<file path="src/rtl/sd_result_writer.sv">
// sd_result_writer: Avalon-MM write master that drains 32-bit filtered samples
// from a valid/ready stream through an internal FIFO into SDRAM, one word per
// write, at consecutive word addresses from a programmed base.
// Optional feature macro: SD_RESULT_WRITER_IRQ_EN (sticky completion interrupt).
module sd_result_writer #(
    parameter int ADDR_W     = 24,
    parameter int COUNT_W    = 20,
    parameter int FIFO_DEPTH = 16
) (
    input  logic               clk,
    input  logic               reset,
    input  logic               cfg_start,
    input  logic [ADDR_W-1:0]  cfg_base,
    input  logic [COUNT_W-1:0] cfg_count,
    output logic               busy,
    output logic               done_pulse,
    output logic [COUNT_W-1:0] written_count,
    input  logic               in_valid,
    input  logic [31:0]        in_data,
    output logic               in_ready,
    output logic [ADDR_W-1:0]  avm_address,
    output logic               avm_write,
    output logic [31:0]        avm_writedata,
    input  logic               avm_waitrequest,
    output logic               irq,
    input  logic               irq_ack
);

    localparam int PTR_W = $clog2(FIFO_DEPTH);

    typedef enum logic {IDLE, RUN} state_t;

    state_t             state, state_next;
    logic [ADDR_W-1:0]  addr;
    logic [COUNT_W-1:0] remaining;
    logic [COUNT_W-1:0] total_count;
    logic [COUNT_W-1:0] in_cnt;
    logic [COUNT_W-1:0] written_cnt;
    logic               done_r;
    logic [31:0]        mem [FIFO_DEPTH];
    logic [PTR_W:0]     wr_ptr, rd_ptr;
    logic               fifo_empty, fifo_full;
    logic               push, pop, start_ok, last_accept;

    // Extra pointer MSB distinguishes full from empty when the indices match.
    assign fifo_empty = (wr_ptr == rd_ptr);
    assign fifo_full  = (wr_ptr[PTR_W] != rd_ptr[PTR_W]) &&
                        (wr_ptr[PTR_W-1:0] == rd_ptr[PTR_W-1:0]);

    assign busy          = (state == RUN);
    assign done_pulse    = done_r;
    assign written_count = written_cnt;
    assign avm_address   = addr;
    assign avm_writedata = avm_write ? mem[rd_ptr[PTR_W-1:0]] : 32'h0;

    assign push        = in_valid && in_ready;
    assign pop         = avm_write && !avm_waitrequest;
    assign last_accept = pop && (remaining == COUNT_W'(1));

    // Next-state and handshake decode; all outputs derive from registered state.
    always_comb begin
        state_next = state;
        start_ok   = 1'b0;
        in_ready   = 1'b0;
        avm_write  = 1'b0;
        case (state)
            IDLE: begin
                if (cfg_start && (cfg_count != '0)) begin
                    start_ok   = 1'b1;
                    state_next = RUN;
                end
            end
            RUN: begin
                in_ready  = !fifo_full && (in_cnt < total_count);
                avm_write = !fifo_empty;
                if (last_accept) begin
                    state_next = IDLE;
                end
            end
            default: state_next = IDLE;
        endcase
    end

    // Control registers: state, pointers, counters, address and completion pulse.
    always_ff @(posedge clk) begin
        if (reset) begin
            state       <= IDLE;
            wr_ptr      <= '0;
            rd_ptr      <= '0;
            in_cnt      <= '0;
            written_cnt <= '0;
            remaining   <= '0;
            total_count <= '0;
            addr        <= '0;
            done_r      <= 1'b0;
        end else begin
            state  <= state_next;
            done_r <= last_accept;
            if (start_ok) begin
                addr        <= cfg_base & ~ADDR_W'(3);
                remaining   <= cfg_count;
                total_count <= cfg_count;
                written_cnt <= '0;
                in_cnt      <= '0;
                wr_ptr      <= '0;
                rd_ptr      <= '0;
            end else begin
                if (push) begin
                    wr_ptr <= wr_ptr + (PTR_W+1)'(1);
                    in_cnt <= in_cnt + COUNT_W'(1);
                end
                if (pop) begin
                    rd_ptr      <= rd_ptr + (PTR_W+1)'(1);
                    addr        <= addr + ADDR_W'(4);
                    written_cnt <= written_cnt + COUNT_W'(1);
                    remaining   <= remaining - COUNT_W'(1);
                end
            end
        end
    end

    // FIFO storage is pure data and needs no reset.
    always_ff @(posedge clk) begin
        if (push) begin
            mem[wr_ptr[PTR_W-1:0]] <= in_data;
        end
    end

`ifdef SD_RESULT_WRITER_IRQ_EN
    logic irq_r;

    // Sticky interrupt: completion sets it and wins over a same-cycle acknowledge.
    always_ff @(posedge clk) begin
        if (reset) begin
            irq_r <= 1'b0;
        end else if (last_accept) begin
            irq_r <= 1'b1;
        end else if (irq_ack) begin
            irq_r <= 1'b0;
        end
    end

    assign irq = irq_r;
`else
    logic unused_irq_ack;

    assign unused_irq_ack = irq_ack;
    assign irq            = 1'b0;
`endif

endmodule

</file>
<file path="config.mk">
export PLATFORM = ihp-sg13g2
export DESIGN_NAME = sd_result_writer
export DESIGN_NICKNAME = d
export VERILOG_FILES = /design/src/rtl/sd_result_writer.sv
export SDC_FILE = /design/constraint.sdc
export NUM_CORES = 1
export LEC_CHECK = 0
export BUFFER_PORTS_ARGS = -buffer_cell sg13g2_buf_4
export CAP_MARGIN = 20
export CORE_MARGIN = 18
export CORE_UTILIZATION = 30
export DETAILED_ROUTE_END_ITERATION = 10
export PLACE_DENSITY = 0.55
export SYNTH_ARGS = -nofsm -noshare
export SYNTH_HDL_FRONTEND = slang
export SYNTH_SLANG_ARGS = --single-unit
</file>
<file path="constraint.sdc">
create_clock -name clk -period 2.5 [get_ports clk]
set_clock_uncertainty 0.15 [all_clocks]
set_input_delay 0.375 -clock clk [delete_from_list [all_inputs] [get_ports clk]]
set_output_delay 0.375 -clock clk [all_outputs]
set_load 0.005 [all_outputs]
</file>
==> summary.txt, run 1 <==
IO Port Bufs: 156
Synth top cells by count: 630 x dfrbpq_1, 512 x mux2_1, 160 x mux4_1
Finished Cell Area: 66710 µm²
CP max stage delay: 0.30 ns
CTS Sinks: 630
DR iter-0 viols: 588
TritonRoute pass-1 iters: 6
CTS H-tree depth: 4
Failing checks: fanout limit
Share of layout cells above drive strength 1: 12.25%
Post-DP HPWL: 76630 µm
Nets: 3201
CTS root buffer: buf_16
I/O pin count: 163
Worst slack, placed: -0.3035 ns
Post-synth top area share: 55.70%
Crit. End Element: primary output
Clock Latency Late Sink: 0.34 ns
Largest net degree at the start of global routing: 17
Drc violations: 0
Final critical-path share of the clock period: 92.62%
Antenna violations before repair: 0
CP max FO: 7
Layout Cells excl Fill: 3119
Gr ovfl total: 0
Crit path required time: 1.98 ns
Synth warn: 1
Seq/Total Area, Yosys: 55.70%
Max rail drop VDD: 4.708 mV
Max-slew violations: 0
FMAX: 0.4319 GHz
Die Y: 465.8 µm
Core ar.: 183300 µm²
Synthesis-stage register bit count: 630
Crit start category: flop
Pwr/cell area: 361.0 nW/µm²
Die Wd: 465.8 µm
Max-fanout violation count: 1
Drt via density: 5.690
Tot GR Track Use: 6.159%
Row Count: 113
Post-Syn Area: 55410 µm²
Routability cong.: 0.4752
Status: complete, but fails checks
Setup Viol. Count Final: 0
RSZ-0062 raised after global routing: no
Setup ws final: 0.1844 ns
Max clock buf depth: 3
Vias in the first global route: 19780
Hold Path Class: input pin to flop
Post-Place Cells: 2984
First-pass GRT wire length: 153300 µm
Final ANT Viol Nets: 0
Fin. Hold Viols: 0
Detailed-route wire length per cell: 32.95 µm
Min Tclk post-route: 2.316 ns
Initial Util: 30.23%
CTS Buf Count: 96
Cells after Synth: 2168
Via count: 17746
Clk pin slew, worst setup/hold paths: 0.03 ns
Critical-path cell list: buf_8 -> buf_4 -> buf_1 -> mux4_1 -> mux4_1 -> nor2b_1 -> buf_4
Pleak: 7717 nW
Most common cell in the synthesized netlist: dfrbpq_1
Final hold slack: 0.08521 ns
WP data arrival: 1.79 ns
Max stage delay cell, worst path: mux4_1
Largest cells by area after synthesis: dfrbpq_1 56%, mux2_1 17%, mux4_1 11%
Die area: 216900 µm²
Max-Cap Viols: 0
Setup CP Type: flop to primary output
CTS tree: done
Aggregate routed wire length: 102800 µm
Max_slew headroom: 74.70%
Worst slew pin tran: 0.6343 ns
Area after DPL: 61770 µm²
Tapcells: 0
Largest area contributor in the netlist: dfrbpq_1
N_diodes: 0
Area added between synthesis and finish: 20.39%
Prevailing post-synth register cell: dfrbpq_1
Netlist cell types: 38
Syn Area/Cell: 25.56 µm²
Core Util, Final: 36.39%
metal layers:
metal / vias to the layer above / global-route usage [%] / wire (µm)
Metal4: 0 / 0.03435 / 501
Metal2: 8000 / 14.34 / 54690
Metal5: - / 0 / 0
Metal1: 9690 / - / -
Metal3: 56 / 10.58 / 47570
final timing paths:
kind / from / endpoint / slack, ns / cells past startpoint
setup / recovery: flop / avm_writedata[4] / 0.18 / 7
hold / removal: in_data[26] / mem[2][26]$_DFFE_PP_ / 0.09 / 2
setup reg to reg: wr_ptr[0]$_SDFFE_PP0P_ / mem[3][18]$_DFFE_PP_ / 0.25 / 9
hold reg to reg: remaining[16]$_SDFFE_PP0P_ / remaining[16]$_SDFFE_PP0P_ / 0.15 / 2
critical path, delay by kind of cell, from the launching register on:
kind | cells | cell delay (ns)
muxes | 2 | 0.54
DFF | 1 | 0.21
and+or+nand+nor | 1 | 0.11
buffers and inverters | 4 | 0.59
where the power goes:
| group | switching [mW] | internal (mW) |
|---|---|---|
| registers | 0.127 | 14.1 |
| logic | 0.500 | 0.658 |
| clock network | 3.05 | 5.64 |
| total | 3.68 | 20.4 |
cells by family (layout without fill, tap and decap cells):
family                    count (synthesis)  after routing  synth area share [%]
muxes                                   672            672                 27.77
buffers and inverters                   280            600                 6.303
xor gates and xnor gates                 64             64                 1.677
and+or+nand+nor                         391            391                 6.339
AOI/OAI and AO/OA                       129            129                 2.187
DFF                                     630            630                 55.70
other                                     2            633               0.02620
flip-flops by register name, indices dropped and copies added (netlist names), named ones only:
| register | count |
|---|---|
| done_pulse | 1 |
| total_count | 20 |
| wr_ptr | 5 |
| busy | 1 |
| remaining | 20 |
| avm_address | 22 |
| mem | 512 |
| in_cnt | 20 |
| rd_ptr | 5 |
| written_count | 20 |
area by class of cell:
cell class / instances / area, µm²
tie cells: 633 / 4594
clock inverters: 1 / 7.258
multi-input cells: 1256 / 21040
clock buffers: 97 / 4400
inverters: 26 / 143.3
repair buffers: 476 / 5661
fillers: 11147 / 116600
flip-flops and latches: 630 / 30860
metrics by stage:
step	total power [mW]	setup TNS, ns
after floorplan	15.14	0
after global placement	15.47	-6.349
after detailed placement	15.48	-8.809
after CTS	24.20	0
after global routing	24.74	0
final	24.08	0
cell usage in the layout, fill, tap and decap left out, types with 9 or more instances in the layout:
master and instances:
or3_1 9, dfrbpq_1 630, inv_1 25, tiehi 630, xnor2_1 37, xor2_1 27, and2_1 25, nor3_1 15
nand2b_1 24, o21ai_1 45, mux2_1 512, nand4_1 17, nand2_1 76, nor2b_1 54, dlygate4sd3_1 22, buf_4 190
buf_2 49, buf_1 182, nand3_1 47, nor4_1 11, nor2_1 83, mux4_1 160, buf_16 97, buf_8 33
a21oi_1 71
repair_timing:
action	4_1_cts	5_1_grt
setup endpoints to repair	87	78
gates resized for setup	2	5
pin swaps	2	1
endpoints found under the hold margin	9	29
hold buffers	9	13
setup buffers	6	9
No activity file was read; power rests on OpenSTA's default activity.
==> run 2: changes to the inputs <==
--- a/config.mk
+++ b/config.mk
@@ -10,7 +10,7 @@
 export CORE_MARGIN = 18
 export CORE_UTILIZATION = 30
 export DETAILED_ROUTE_END_ITERATION = 10
-export PLACE_DENSITY = 0.55
+export PLACE_DENSITY = 0.46
 export SYNTH_ARGS = -nofsm -noshare
 export SYNTH_HDL_FRONTEND = slang
 export SYNTH_SLANG_ARGS = --single-unit
==> summary.txt, run 2 (synthesized netlist as in run 1, its figures left out) <==
Status: complete, but fails checks
Failing checks: fanout limit
Max_slew headroom: 80.79%
Antenna violations before repair: 0
Max stage delay cell, worst path: dlygate4sd3_1
First-pass GRT wire length: 160800 µm
DR iter-0 viols: 737
Setup ws final: 0.09582 ns
Tapcells: 0
Share of layout cells above drive strength 1: 12.74%
Top Usage Layer GRT: Metal2
Detailed-route wire length per cell: 34.63 µm
Metal3 usage: 10.72%
Die Y: 465.8 µm
Max FFs per register: 512
Max-Cap Viols: 0
Drc violations: 0
I/O pin count: 163
Most frequent CP cell: buf_1
Crit start category: input pin
Core ar.: 183300 µm²
FMAX: 0.4159 GHz
Pwr/cell area: 359.8 nW/µm²
WP data arrival: 2.48 ns
Largest net degree at the start of global routing: 17
Row Count: 113
Max-slew violations: 0
Max-fanout violation count: 1
IO Port Bufs: 156
Commonest cells after routing, fill and taps aside: 630 x tiehi, 629 x dfrbpq_1, 512 x mux2_1
Sum Neg Setup Slack: 0 ns
Pleak: 7713 nW
CTS tree: done
Post-DP HPWL: 80890 µm
Final hold slack: 0.09902 ns
Core Util, Final: 36.64%
Worst slew pin tran: 0.4816 ns
CTS H-tree depth: 4
Post-Place Cells: 2966
Vias in the first global route: 20417
Max clock buf depth: 3
Die area: 216900 µm²
CP max FO: 8
Layout Cells excl Fill: 3124
Hold Path Class: input pin to flop
Crit. End Element: flop
CTS Sinks: 630
CP max stage delay: 0.38 ns
Initial Util: 30.23%
Fin. Hold Viols: 0
Crit path required time: 2.57 ns
Setup Viol. Count Final: 0
Most common cell after layout, fill and taps aside: tiehi
Setup CP Type: input pin to flop
Clk pin slew, worst setup/hold paths: 0.02 ns
N_diodes: 0
Tot GR Track Use: 6.482%
Max rail drop VDD: 10.42 mV
Gr ovfl total: 0
Final ANT Viol Nets: 0
Die Wd: 465.8 µm
FILL cells: 11072
Clock Latency Late Sink: 0.35 ns
CTS root buffer: buf_16
Worst slack, placed: 0.1731 ns
TritonRoute pass-1 iters: 6
Final critical-path share of the clock period: 96.17%
Via count: 18052
Metal4 track demand over resource: 0.04962%
Nets: 3206
Drt via density: 5.778
Area added between synthesis and finish: 21.22%
CTS Buf Count: 96
Metal2 Resource Use GR: 15.60%
Aggregate routed wire length: 108200 µm
Critical-path cell list: dlygate4sd3_1 -> buf_4 -> nor4_1 -> nand3_1 -> o21ai_1 -> buf_1 -> buf_1 -> buf_1 -> buf_1 -> nand2_1 -> a21oi_1 -> dlygate4sd3_1
Min Tclk post-route: 2.404 ns
Routability cong.: 0.4663
run 2: timing repair:
| item | in CTS | in global routing |
|---|---|---|
| resized for setup | 2 | 15 |
| endpoints found under the setup margin | 18 | 20 |
| hold buffers | 49 | 7 |
| setup buffers | 2 | 2 |
| endpoints found under the hold margin | 71 | 8 |
| pin swaps | 1 | 1 |
run 2: metrics by stage:
| step | area [µm²] | power [mW] |
|---|---|---|
| final | 67170 | 24.17 |
| after global routing | 67170 | 24.83 |
| after CTS | 66960 | 24.31 |
| after detailed placement | 61730 | 15.50 |
| after global placement | 61730 | 15.49 |
| after floorplan | 59990 | 15.14 |
run 2: worst max-delay path: cells and delay by family:
| family | cells | cell delay [ns] |
|---|---|---|
| buffers and inverters | 7 | 1.48 |
| AOI/OAI and AO/OA | 2 | 0.23 |
| and+or+nand+nor | 3 | 0.40 |
run 2: worst paths after layout:
kind	cells past startpoint	from	endpoint	slack [ns]
worst min-delay path	3	cfg_count[16]	total_count[16]$_SDFFE_PP0P_	0.1
worst min register to register	2	remaining[6]$_SDFFE_PP0P_	remaining[6]$_SDFFE_PP0P_	0.16
worst max register to register	13	in_cnt[18]$_SDFFE_PP0P_	mem[6][11]$_DFFE_PP_	0.24
worst max-delay path	12	cfg_count[19]	remaining[18]$_SDFFE_PP0P_	0.1
run 2: report_power, final:
group	internal [mW]	switching, mW
Sequential	14.1	0.134
Combinational	0.687	0.524
Clock	5.64	3.07
Total	20.4	3.73
run 2: area by class of cell:
class | count | area, µm² | area share, %
Clock buffer | 97 | 4400 | 6.551
Clock inverter | 1 | 7.258 | 0.01081
Inverter | 26 | 143.3 | 0.2134
Multi-Input combinational cell | 1256 | 21050 | 31.34
Sequential cell | 630 | 30860 | 45.95
Tie cell | 633 | 4594 | 6.840
Timing Repair Buffer | 481 | 6107 | 9.093
run 2: routing by layer:
layer | wire (µm) | share of wire, %
Metal2 | 59220 | 55
Metal3 | 48380 | 45
Metal4 | 597 | 0.55
Metal5 | 0 | 0
==> run 3: changes to the inputs <==
--- a/config.mk
+++ b/config.mk
@@ -7,6 +7,7 @@
 export LEC_CHECK = 0
 export BUFFER_PORTS_ARGS = -buffer_cell sg13g2_buf_4
 export CAP_MARGIN = 20
+export CORE_ASPECT_RATIO = 0.9
 export CORE_MARGIN = 18
 export CORE_UTILIZATION = 30
 export DETAILED_ROUTE_END_ITERATION = 10
==> summary.txt, run 3 (synthesized netlist as in run 1, its figures left out) <==
Max-slew violations: 0
Max_slew headroom: 79.74%
WL Metal3: 51170 µm
Die Wd: 489.0 µm
Drc violations: 0
Max-fanout violation count: 1
Setup Viol. Count Final: 0
Status: complete, but fails checks
P_sw: 3.760 mW
Drt via density: 5.806
Fin. Hold Viols: 0
Worst slew pin tran: 0.5079 ns
Most common cell after layout, fill and taps aside: tiehi
Area taken by multi-input logic gates: 21050 µm²
CTS root buffer: buf_16
Reg area: 30870 µm²
Vias in the first global route: 20219
N_diodes: 0
Sum Neg Setup Slack: 0 ns
Crit path required time: 1.98 ns
Initial Util: 30.27%
Crit start category: flop
Most frequent CP cell: mux4_1
First-pass GRT wire length: 165100 µm
I/O pin count: 163
Pleak: 7712 nW
Die Y: 443.7 µm
Area added between synthesis and finish: 20.68%
IO Port Bufs: 156
Sequential Power Share: 58.9%
Max clock buf depth: 3
Max stage delay cell, worst path: mux4_1
Min Tclk post-route: 2.299 ns
Clk pwr share: 36.2%
Tapcells: 0
Row Count: 107
CTS tree: done
CTS Sinks: 630
Critical-path cell list: buf_8 -> buf_2 -> buf_1 -> mux4_1 -> mux4_1 -> nor2b_1 -> buf_4
Metal4 WL: 877 µm
Largest net degree at the start of global routing: 17
DR iter-0 viols: 679
Tot GR Track Use: 6.687%
Final ANT Viol Nets: 0
Clk pin slew, worst setup/hold paths: 0.03 ns
Aggregate routed wire length: 112500 µm
Core ar.: 183100 µm²
FILL cells: 11058
Share of layout cells above drive strength 1: 13.13%
CP max FO: 7
Internal: 20.41 mW
Max FFs per register: 512
Clock Latency Late Sink: 0.34 ns
Antenna violations before repair: 0
Nets: 3196
Sw frac: 15.55%
Post-Place Cells: 2974
Gr ovfl total: 0
Pwr/cell area: 361.5 nW/µm²
Max-Cap Viols: 0
Layout Cells excl Fill: 3114
Crit. End Element: primary output
RSZ-0062 raised after global routing: no
Routability cong.: 0.4497
Via count: 18080
Final hold slack: 0.09281 ns
TritonRoute pass-1 iters: 4
Wire length on Metal2: 60450 µm
Max rail drop VDD: 5.228 mV
Detailed-route wire length per cell: 36.12 µm
Commonest cells after routing, fill and taps aside: 630 x tiehi, 626 x dfrbpq_1, 512 x mux2_1
WP data arrival: 1.77 ns
CTS Buf Count: 96
Post-DP HPWL: 82880 µm
Failing checks: fanout limit
Hold Path Class: input pin to flop
FMAX: 0.4350 GHz
Setup ws final: 0.2011 ns
Comb power frac: 5.0%
CTS H-tree depth: 4
Final critical-path share of the clock period: 91.96%
Worst slack, placed: 0.08862 ns
Setup CP Type: flop to primary output
CP max stage delay: 0.28 ns
Die area: 217000 µm²
-- run 3: changes by cell type in the layout (fill, tap and decap cells not counted), sizes merged --
cell / before / now
buf: 522 / 537
dlygate4sd3: 56 / 31
-- run 3: final cells by class --
type	count	share of cell area [%]
clock buffer	97	6.580
clock inverter	1	0.01085
inverter	26	0.2144
multi-input combinational	1256	31.48
sequential	630	46.17
tie	633	6.871
timing repair buffer	471	8.678
-- run 3: timing repair --
action	in CTS	in global routing
setup buffers	2	9
pin swaps	0	3
gates cloned	0	0
setup endpoints to repair	5	82
hold endpoints to repair	42	4
gates resized for setup	2	16
hold buffers	30	1
-- run 3: through the flow --
| step | power [mW] | utilization (%) | instance area [µm²] |
|---|---|---|---|
| 2_1_floorplan | 15.14 | - | 59990 |
| 3_3_place_gp | 15.49 | 33.75 | 61780 |
| 3_5_place_dp | 15.51 | 33.75 | 61780 |
| 4_1_cts | 24.33 | 36.43 | 66700 |
| 5_1_grt | 24.84 | 36.52 | 66870 |
| 6_report | 24.17 | 36.52 | 66870 |
-- run 3: power by group through the flow --
stage,Clock (mW),Sequential [mW],Combinational (mW)
after floorplan,0,14.3,0.845
after global placement,0,14.3,1.15
after detailed placement,0,14.3,1.16
after CTS,8.89,14.2,1.20
after global routing,9.27,14.3,1.32
final,8.74,14.2,1.20
-- run 3: path summary, 6_finish.rpt --
check                             startpoint                           to  slack [ns]  cells past startpoint
setup / recovery                        flop            avm_writedata[22]        0.20                      7
hold / removal                  cfg_count[1]  total_count[1]$_SDFFE_PP0P_        0.09                      3
setup reg to reg     in_cnt[11]$_SDFFE_PP0P_         mem[8][19]$_DFFE_PP_        0.24                     10
hold reg to reg   remaining[16]$_SDFFE_PP0P_   remaining[16]$_SDFFE_PP0P_        0.16                      2
-- run 3: routing by layer --
layer   global-route usage [%]  share of wire [%]
Metal5                       0                  0
Metal4                 0.05125               0.78
Metal3                   11.21                 45
Metal2                   15.89                 54
-- run 3: worst max-delay path: cells and delay by family, from the launching register on --
| kind | cells | cell delay, ns |
|---|---|---|
| flip-flops | 1 | 0.22 |
| buffers and inverters | 4 | 0.59 |
| AND/OR/NAND/NOR | 1 | 0.10 |
| multiplexers | 2 | 0.51 |
